File: src/rtl/pc_unit_ras.sv
// ============================================================================
//  Module   : pc_unit_ras
//  Purpose  : Program counter with conditional branch, trap vector, alignment
//             masking and a circular return-address stack for call/return.
//  Revision : 1.0 - initial release
// ============================================================================
`default_nettype none

module pc_unit_ras #(
    parameter int unsigned         WIDTH        = 32,
    parameter logic [WIDTH-1:0]    RESET_VECTOR = '0,
    parameter logic [WIDTH-1:0]    TRAP_VECTOR  = 32'h0000_0080,
    parameter int unsigned         RAS_DEPTH    = 4,
    parameter int unsigned         ALIGN        = 2
) (
    input  logic             clk,
    input  logic             reset,
    input  logic             pc_write,
    input  logic             branch_en,
    input  logic [1:0]       branch_cond,
    input  logic             zero,
    input  logic             negative,
    input  logic [WIDTH-1:0] pc_in,
    input  logic             call,
    input  logic             ret,
    input  logic [WIDTH-1:0] link_addr,
    input  logic             trap,
    input  logic             err_clr,
    output logic [WIDTH-1:0] pc_addr,
    output logic             branch_taken,
    output logic             ras_empty,
    output logic             ras_full,
    output logic             ras_overflow,
    output logic             ras_underflow
);

    localparam int unsigned      c_PTR_W      = (RAS_DEPTH > 1) ? $clog2(RAS_DEPTH) : 1;
    localparam int unsigned      c_CNT_W      = c_PTR_W + 1;
    localparam logic [c_CNT_W-1:0] c_DEPTH    = c_CNT_W'(RAS_DEPTH);
    localparam logic [WIDTH-1:0] c_ALIGN_MASK = {WIDTH{1'b1}} << ALIGN;

    localparam logic [1:0] c_COND_EQ = 2'b00;
    localparam logic [1:0] c_COND_NE = 2'b01;
    localparam logic [1:0] c_COND_LT = 2'b10;
    localparam logic [1:0] c_COND_GE = 2'b11;

    logic [WIDTH-1:0]   r_pc;
    logic               r_branch_taken;
    logic               r_overflow;
    logic               r_underflow;
    logic [c_CNT_W-1:0] r_count;
    logic [c_PTR_W-1:0] r_top;
    logic [WIDTH-1:0]   r_ras [RAS_DEPTH];

    logic               w_cond_true;
    logic [WIDTH-1:0]   w_pc_nxt;
    logic               w_branch_taken_nxt;
    logic [c_CNT_W-1:0] w_count_nxt;
    logic [c_PTR_W-1:0] w_top_nxt;
    logic               w_push;
    logic               w_ovf_set;
    logic               w_unf_set;

    always_comb begin
        w_cond_true = 1'b0;
        case (branch_cond)
            c_COND_EQ: w_cond_true = zero;
            c_COND_NE: w_cond_true = ~zero;
            c_COND_LT: w_cond_true = negative;
            c_COND_GE: w_cond_true = ~negative;
            default:   w_cond_true = 1'b0;
        endcase
    end

    // Priority chain: trap > ret > call > branch > plain write > hold.
    always_comb begin
        w_pc_nxt           = r_pc;
        w_branch_taken_nxt = 1'b0;
        w_count_nxt        = r_count;
        w_top_nxt          = r_top;
        w_push             = 1'b0;
        w_ovf_set          = 1'b0;
        w_unf_set          = 1'b0;
        if (trap) begin
            w_pc_nxt = TRAP_VECTOR & c_ALIGN_MASK;
        end else if (ret) begin
            if (r_count != '0) begin
                w_pc_nxt    = r_ras[r_top] & c_ALIGN_MASK;
                w_top_nxt   = r_top - 1'b1;
                w_count_nxt = r_count - 1'b1;
            end else begin
                w_unf_set = 1'b1;
            end
        end else if (call && pc_write) begin
            w_pc_nxt  = pc_in & c_ALIGN_MASK;
            w_push    = 1'b1;
            w_top_nxt = r_top + 1'b1;
            if (r_count == c_DEPTH) begin
                w_ovf_set = 1'b1;
            end else begin
                w_count_nxt = r_count + 1'b1;
            end
        end else if (branch_en) begin
            w_branch_taken_nxt = w_cond_true;
            if (w_cond_true) begin
                w_pc_nxt = pc_in & c_ALIGN_MASK;
            end
        end else if (pc_write) begin
            w_pc_nxt = pc_in & c_ALIGN_MASK;
        end
    end

    always_ff @(posedge clk or negedge reset) begin
        if (!reset) begin
            r_pc           <= RESET_VECTOR;
            r_branch_taken <= 1'b0;
            r_overflow     <= 1'b0;
            r_underflow    <= 1'b0;
            r_count        <= '0;
            r_top          <= '0;
            for (int i = 0; i < int'(RAS_DEPTH); i++) begin
                r_ras[i] <= '0;
            end
        end else begin
            r_pc           <= w_pc_nxt;
            r_branch_taken <= w_branch_taken_nxt;
            r_count        <= w_count_nxt;
            r_top          <= w_top_nxt;
            // A new error on the same edge as err_clr keeps the flag set.
            r_overflow     <= w_ovf_set | (r_overflow  & ~err_clr);
            r_underflow    <= w_unf_set | (r_underflow & ~err_clr);
            if (w_push) begin
                r_ras[w_top_nxt] <= link_addr;
            end
        end
    end

    assign pc_addr       = r_pc;
    assign branch_taken  = r_branch_taken;
    assign ras_empty     = (r_count == '0);
    assign ras_full      = (r_count == c_DEPTH);
    assign ras_overflow  = r_overflow;
    assign ras_underflow = r_underflow;

endmodule

`default_nettype wire

File: config.mk
export PLATFORM = asap7
export DESIGN_NAME = pc_unit_ras
export DESIGN_NICKNAME = d
export VERILOG_FILES = /design/src/rtl/pc_unit_ras.sv
export SDC_FILE = /design/constraint.sdc
export NUM_CORES = 1
export LEC_CHECK = 0
export ABC_CLOCK_PERIOD_IN_PS = 355
export BUFFER_PORTS_ARGS = -buffer_cell BUFx2_ASAP7_75t_R
export CAP_MARGIN = 25
export CORE_MARGIN = 1.5
export CORE_UTILIZATION = 40
export CORNER = BC
export DETAILED_ROUTE_END_ITERATION = 16
export SYNTH_ARGS = -nofsm -noshare
export SYNTH_HDL_FRONTEND = slang
export SYNTH_SLANG_ARGS = --single-unit
File: constraint.sdc
# times in ps, capacitances in fF
create_clock -name clk -period 355 [get_ports clk]
set_input_delay 35.5 -clock clk [delete_from_list [all_inputs] [get_ports clk]]
set_output_delay 35.5 -clock clk [all_outputs]
set_load 1 [all_outputs]
==> qor.csv, run 1 <==
metric;value;unit
cts_setup_buffers;0;
grt_pass1_wl;4250;um
period_share;0.686;
ys_ff_latch;158;
synth_top_area_frac;0.501;
cts_tree;done;
peakVddDrop;7.70;mV
h-tree-depth;4;
die-width;20.3;um
yosys_warnings;1;
hold_start;link_addr[2];
vias;8711;
finalClockSkew;3.90;ps
yosysMostFrequentCell;DFFASRHQNx1;
dieHeight;20.3;um
reg2regPathDepth;4;
drtIter0Drc;191;
critical_path_required;404;ps
arrival;292;ps
io-pin-count;113;
grt_setup_unrepaired;false;
drv_cap;0;
ys_seq_area_frac;0.501;
dieArea;412;um2
cp-start-kind;flop;
worstSetupPathType;flop to flop;
grt_max_degree;68;
synthTopCellsByArea;DFFASRHQNx1, AO21x1, NOR2x1;
drive_above_1_share;0.370;
hold_viol_final;0;
max_freq;4.11;GHz
worstHoldEndpoint;r_ras[66];
totalNegativeSetupSlack;0;ps
grt_pass1_vias;8138;
drv_slew;0;
yosysTopAreaCell;DFFASRHQNx1;
slew_headroom;0.630;
min_path_type;input port to flop;
wl_m4;265;um
worst_pin_slew;118;ps
fin_util;0.499;
wl_per_cell;2.10;um
clk_pin_slew;13;ps
drtPass1Iterations;3;
viasPerCell;6.65;
wl_m3;1280;um
cts_buffers;17;
rows;63;
status;complete, no violations;
reg2reg_slack;112;ps
final_cells;1309;
place_congestion;0.533;
drt-m2-wl;1130;um
clockBufferDepth;2;
synth_common_cells;DFFASRHQNx1, AO21x1, NOR2x1, INVx1, BUFx2;
seq_area;59.9;um2
synth_cells;827;
r2r_end;r_ras[82];
hold-path-cell-count;3;
io_buffers;106;
cts_resized;0;
cellPowerDensity;23500;nW/um2
dp.cells;1169;
antenna_cells;0;
cts-root-buf;BUFx4;
numClockSinks;158;
synth_flop_cell;DFFASRHQNx1;
multi_input_area;49.1;um2
synthDistinctLibCells;27;
fillers;1590;
worstSetupEndpointType;flop;
setup_violations;0;
nets;1246;
async_reset_ff_frac;1.00;
area_growth;22.6;%
initial_core_util;0.407;
path_max_fanout;64;
clock_latency;63;ps
drt-total-wl;2750;um
drc;0;
hpwlAfterDp;1720;um
grt_usage;0.0815;
finalCriticalPeriod;243;ps
crit-reg2reg-launch;r_top[0];
postRouteAntennaNets;0;
synth.avg_cell_area;0.145;um2
power.leakage;71.3;nW
syn-cell-area;120;um2
grt_overflow;0;
fp.coreArea;294;um2
==> sequential cells by signal (all words and copies together), names as in the netlist <==
register and flops:
r_count 3, branch_taken 1, ras_overflow 1, r_ras 120
ras_underflow 1, r_top 2, pc_addr 30
==> critical path, stage by stage, from the launching register on <==
cell and delay, ps:
DFFASRHQNx1 48, BUFx6f 36, AND3x2 63, BUFx6f 34, AO21x2 25
==> how the worst max path moves through the flow <==
stage | slack (ps) | cells after the start | end | from
2_1_floorplan | 174 | 7 | pc_addr[22] | r_top[0]
6_report | 112 | 4 | r_ras[82] | r_top[0]
3_5_place_dp | 113 | 6 | r_ras[82] | ret
5_1_grt | 101 | 4 | r_ras[82] | r_top[0]
3_3_place_gp | 113 | 6 | r_ras[82] | ret
4_1_cts | 115 | 4 | r_ras[84] | r_top[0]
==> per-layer routing <==
metal | vias to the layer above | GRT usage | share of wire
M1 | 3273 | - | -
M3 | 492 | 0.160 | 0.47
M2 | 4869 | 0.194 | 0.41
M4 | 77 | 0.0242 | 0.097
M7 | - | 0 | 0
M5 | 0 | 0.0211 | 0.028
M6 | 0 | 0 | 0
==> timing repair <==
action | 4_1_cts | 5_1_grt
endpoints found under the setup margin | 0 | 0
hold buffers | 99 | 9
hold endpoints to repair | 187 | 20
==> final cells by class <==
class / instances / share of cell area
inverters: 77 / 0.0231
multi-input cells: 522 / 0.335
well taps: 126 / 0.0250
tie cells: 160 / 0.0477
clock buffers: 18 / 0.0245
flip-flops and latches: 158 / 0.408
clock inverters: 14 / 0.0155
repair buffers: 234 / 0.121
==> cells in the final DEF (no fill, tap or decap), types with 16 or more instances in the layout <==
cell type,instances
AO21x2,30
INVx1,76
AND2x2,32
AO32x1,30
NOR2x1,118
TIEHIx1,158
NAND2x1,35
OR2x2,30
OA211x2,34
OA21x2,34
DFFASRHQNx1,158
BUFx2,213
AO21x1,151
BUFx10,16
==> kinds of logic (layout without fill, tap and decap cells) <==
| family | after synthesis | after routing | share of synthesized area |
|---|---|---|---|
| xor gates and xnor gates | 5 | 5 | 0.00670 |
| buffers and inverters | 145 | 343 | 0.0886 |
| and+or+nand+nor | 236 | 236 | 0.174 |
| other | 2 | 160 | 0.000731 |
| AOI/OAI and AO/OA | 281 | 281 | 0.229 |
| DFF | 158 | 158 | 0.501 |
==> report_power, final <==
| group | switching, mW | leakage, nW | internal (mW) |
|---|---|---|---|
| sequential | 0.211 | 18.9 | 1.15 |
| clock | 0.303 | 4.58 | 0.316 |
| combinational | 0.631 | 47.8 | 0.842 |
==> through the flow <==
stage | hold slack [ps] | cell area (um2) | power, mW | worst slack (ps)
after floorplan | 18.6 | 127 | 2.63 | 174
after global placement | 46.3 | 133 | 2.82 | 113
after detailed placement | 46.6 | 133 | 2.83 | 113
after CTS | 0.109 | 146 | 3.47 | 115
after global routing | 0.473 | 147 | 3.58 | 101
final | 3.13 | 147 | 3.46 | 112
Note: power is estimated with default switching activity, not from simulation.
==> run 2: changes to the inputs <==
--- a/config.mk
+++ b/config.mk
@@ -5,7 +5,7 @@
 export SDC_FILE = /design/constraint.sdc
 export NUM_CORES = 1
 export LEC_CHECK = 0
-export ABC_CLOCK_PERIOD_IN_PS = 355
+export ABC_CLOCK_PERIOD_IN_PS = 220
 export BUFFER_PORTS_ARGS = -buffer_cell BUFx2_ASAP7_75t_R
 export CAP_MARGIN = 25
 export CORE_MARGIN = 1.5
==> constraint.sdc (replaced) <==
# times in ps, capacitances in fF
create_clock -name clk -period 220 [get_ports clk]
set_input_delay 22 -clock clk [delete_from_list [all_inputs] [get_ports clk]]
set_output_delay 22 -clock clk [all_outputs]
set_load 1 [all_outputs]
==> run 2 against run 1 <==
Worst setup slack got worse by 93 ps. Cell area rose by 4.4%. Combinational power rose by 73%. Sequential power rose by 62%. Clock power rose by 56%. Flip-flop and latch count did not move. Register-to-register slack got worse by 93 ps. Wire length rose by 2.8%. Critical endpoint is now r_ras[88]. Largest cell class unchanged. Highest routed layer unchanged.
==> qor.csv, run 2 (synthesized netlist as in run 1, its figures left out) <==
metric;value;unit
grt_max_degree;43;
peakVddDrop;9.46;mV
r2r_end;r_ras[88];
io_buffers;106;
slew_headroom;0.701;
grt_pass1_wl;4380;um
grt_pass1_vias;8436;
max_freq;4.96;GHz
drtIter0Drc;229;
postRouteAntennaNets;0;
holdWs;2.10;ps
cts_buffers;17;
crit-reg2reg-launch;r_top[0];
dieArea;412;um2
clock_latency;65;ps
worst_pin_slew;95.7;ps
grt_usage;0.0833;
design_area;153;um2
finalCriticalPeriod;202;ps
cellPowerDensity;37300;nW/um2
viasPerCell;6.50;
reg2reg_slack;18;ps
wl_per_cell;2.01;um
status;complete, no violations;
placedInstanceArea;135;um2
drive_above_1_share;0.417;
grt_overflow;0;
area_growth;28.0;%
setup_slack;18.4;ps
rows;63;
cp-start-kind;flop;
numClockSinks;158;
die-width;20.3;um
io-pin-count;113;
hpwlAfterDp;1810;um
critical_path_required;278;ps
path_max_fanout;42;
drc;0;
power.leakage;76.5;nW
drv_cap;0;
reg2regPathDepth;6;
hold_viol_final;0;
h-tree-depth;4;
clk_pin_slew;15;ps
largest_reg_flops;120;
vias;9114;
setup.worst_path.start;r_top[0];
grt_setup_unrepaired;false;
layout_commonest_cell;BUFx2;
antenna_cells;0;
place_ws;24.3;ps
arrival;260;ps
dp.cells;1184;
cts_tree;done;
worstSetupEndpointType;flop;
worstSetupPathType;flop to flop;
mostFrequentLayoutCells;BUFx2, DFFASRHQNx1, TIEHIx1;
drt-total-wl;2820;um
nets;1341;
setup_violations;0;
min_path_type;input port to asynchronous set/reset pin;
dieHeight;20.3;um
initial_core_util;0.407;
totalNegativeSetupSlack;0;ps
cts_setup_buffers;0;
clockBufferDepth;2;
fp.coreArea;294;um2
place_congestion;0.541;
finalClockSkew;5.11;ps
drtPass1Iterations;3;
top_register;r_ras;
period_share;0.917;
final_cells;1403;
drv_slew;0;
cts-root-buf;BUFx4;
==> run 2: changes by cell type in the layout (fill, tap and decap cells not counted) <==
cell / change
BUFx8: +1
CKINVDCx5p33: -3
BUFx2: +81
INVx4: +3
INVx5: -3
CKINVDCx6p67: -1
BUFx6f: +6
INVx3: +1
BUFx3: +9
==> run 2: power by group <==
group,total (mW),internal [mW],switching (mW)
registers,2.20,1.86,0.345
logic,2.54,1.48,1.06
clock network,0.966,0.518,0.448
total,5.71,3.86,1.85
==> run 2: final cells by class <==
| cell class | instances | area, um2 |
|---|---|---|
| inverter | 77 | 3.38 |
| sequential | 158 | 59.9 |
| tap | 126 | 3.67 |
| fill | 1609 | 141 |
| clock inverter | 11 | 0.991 |
| clock buffer | 20 | 3.85 |
| timing repair buffer | 329 | 25.3 |
| tie | 160 | 7.00 |
| multi-input combinational | 522 | 49.1 |
==> run 2: through the flow <==
step                total power [mW]   util
floorplan                       4.24      -
global placement                4.59  0.458
detailed placement              4.60  0.458
CTS                             5.73  0.521
global route                    5.91  0.521
finish                          5.71  0.521
==> run 2: worst max-delay path: stages (launching register included) <==
cell and delay (ps):
DFFASRHQNx1 53, BUFx6f 27, AND3x2 32, BUFx6f 26, NOR2x1 12, AO21x1 17
BUFx2 13
==> run 2: per-layer routing <==
layer | part of all wire | GRT usage | routed length, um
M3 | 0.48 | 0.165 | 1350
M2 | 0.39 | 0.202 | 1110
M6 | 0 | 0 | 0
M4 | 0.10 | 0.0201 | 282
M5 | 0.029 | 0.0201 | 82
M7 | 0 | 0 | 0
==> run 2: what timing repair did <==
action,4_1_cts,5_1_grt
endpoints found under the setup margin,0,0
endpoints found under the hold margin,181,2
gates resized for setup,0,0
hold buffers,186,2
==> run 2: worst max path at each step <==
stage	end	slack (ps)	depth (start not counted)
2_1_floorplan	pc_addr[22]	39	7
3_3_place_gp	pc_addr[3]	26	6
3_5_place_dp	pc_addr[3]	24	6
4_1_cts	r_ras[88]	19	5
5_1_grt	r_ras[88]	10	6
6_report	r_ras[88]	18	6
==> run 3: changes to the inputs <==
--- a/config.mk
+++ b/config.mk
@@ -5,13 +5,14 @@
 export SDC_FILE = /design/constraint.sdc
 export NUM_CORES = 1
 export LEC_CHECK = 0
-export ABC_CLOCK_PERIOD_IN_PS = 220
+export ABC_CLOCK_PERIOD_IN_PS = 240
 export BUFFER_PORTS_ARGS = -buffer_cell BUFx2_ASAP7_75t_R
 export CAP_MARGIN = 25
 export CORE_MARGIN = 1.5
 export CORE_UTILIZATION = 40
 export CORNER = BC
 export DETAILED_ROUTE_END_ITERATION = 16
+export SETUP_SLACK_MARGIN = 50.0
 export SYNTH_ARGS = -nofsm -noshare
 export SYNTH_HDL_FRONTEND = slang
 export SYNTH_SLANG_ARGS = --single-unit
==> constraint.sdc (replaced) <==
# times in ps, capacitances in fF
create_clock -name clk -period 240 [get_ports clk]
set_input_delay 24 -clock clk [delete_from_list [all_inputs] [get_ports clk]]
set_output_delay 24 -clock clk [all_outputs]
set_load 1 [all_outputs]
==> run 3 against run 2 <==
Clock-buffer cell count shrank 1. Via count shrank 0.36%. Core utilization grew 0.79 points. Cell area grew 1.5%. Die area is the same. Hold slack gained 1.7 ps. Combinational power shrank 7%. Flip-flop and latch count is the same. Clock skew shrank 0.92 ps. Final cell count shrank 0.43%.
==> qor.csv, run 3 (synthesized netlist as in run 1, its figures left out) <==
metric;value;unit
cp-start-kind;flop;
grt_usage;0.0830;
worst_pin_slew;130;ps
cts_buffers;17;
fillers;1555;
finalClockSkew;4.19;ps
nets;1334;
cts-root-buf;BUFx4;
worstSetupEndpointType;primary output;
clock_latency;64;ps
largest_reg_flops;120;
power.leakage;78.2;nW
io_buffers;106;
dieHeight;20.3;um
totalNegativeSetupSlack;0;ps
clockBufferDepth;2;
fin_util;0.529;
hold-path-cell-count;4;
grt_pass1_wl;4350;um
slew_headroom;0.594;
postRouteAntennaNets;0;
initial_core_util;0.407;
placedInstanceArea;134;um2
max_freq;5.28;GHz
path_max_fanout;3;
grt_max_degree;39;
setup_violations;0;
clk_pin_slew;13;ps
grt_overflow;0;
mostFrequentLayoutCells;BUFx2, DFFASRHQNx1, TIEHIx1;
drv_slew;0;
io-pin-count;113;
finalCriticalPeriod;190;ps
drt-total-wl;2830;um
place_ws;26.1;ps
status;complete, no violations;
grt_pass1_vias;8365;
critical_path_required;216;ps
antenna_cells;0;
dieArea;412;um2
fp.coreArea;294;um2
drtIter0Drc;215;
viasPerCell;6.50;
layout_commonest_cell;BUFx2;
h-tree-depth;4;
finalPower;5.30;mW
drv_cap;0;
area_growth;30.0;%
hold_viol_final;0;
drive_above_1_share;0.417;
worstSetupPathType;flop to primary output;
place_congestion;0.539;
drc;0;
hpwlAfterDp;1800;um
cts_tree;done;
drtPass1Iterations;4;
grt_setup_unrepaired;true;
numClockSinks;158;
drt-m2-wl;1120;um
wl_m3;1350;um
vias;9081;
min_path_type;input port to flop;
arrival;166;ps
setup_slack;50.5;ps
top_register;r_ras;
wl_m4;272;um
cellPowerDensity;34100;nW/um2
reg2regPathDepth;7;
design_area;155;um2
wl_per_cell;2.03;um
rows;63;
period_share;0.790;
die-width;20.3;um
peakVddDrop;11.9;mV
## run 3: where the power goes
part	switching, mW	internal [mW]	total [mW]
Combinational	0.991	1.37	2.36
Sequential	0.311	1.70	2.01
Clock	0.448	0.472	0.920
## run 3: area by class of cell
cell class | count | area [um2] | share of cell area
multi-input combinational | 522 | 49.6 | 0.319
sequential | 158 | 59.9 | 0.385
clock buffer | 19 | 3.67 | 0.0236
timing repair buffer | 322 | 25.6 | 0.165
tie | 160 | 7.00 | 0.0450
inverter | 77 | 3.40 | 0.0218
clock inverter | 13 | 2.65 | 0.0171
tap | 126 | 3.67 | 0.0236
## run 3: through the flow
step / cells / hold WS, ps
floorplan: 985 / 7.10
global placement: 1181 / 37.6
detailed placement: 1181 / 37.2
CTS: 1385 / 0.108
global route: 1397 / 0.833
finish: 1397 / 3.84
## run 3: path summary, 6_finish.rpt
check	to	slack, ps	from
max in group asynchronous	r_ras[34]	175	reset
max reg2reg	pc_addr[24]	53	r_top[0]
min in group asynchronous	pc_addr[12]	12	reset
min reg2reg	ras_overflow	49	ras_overflow
min	r_ras[2]	4	link_addr[2]
max	ras_full	50	r_count[1]
## run 3: per-layer routing
layer / share of wire / GRT usage
M7: 0 / 0
M6: 0 / 0
M5: 0.031 / 0.0216
M4: 0.096 / 0.0230
M3: 0.48 / 0.164
M2: 0.40 / 0.197
## run 3: repair_timing
| item | CTS | global route |
|---|---|---|
| gates resized for setup | 11 | 25 |
| hold endpoints to repair | 187 | 10 |
| endpoints found under the setup margin | 90 | 96 |
| setup buffers | 7 | 4 |
| pin swaps | 0 | 1 |
| gates cloned | 0 | 2 |
| hold buffers | 165 | 6 |
## run 3: worst max-delay path, stage by stage (launching register included)
cell and delay, ps:
DFFASRHQNx1 49, BUFx3 19, AND3x4 21, BUFx6f 12
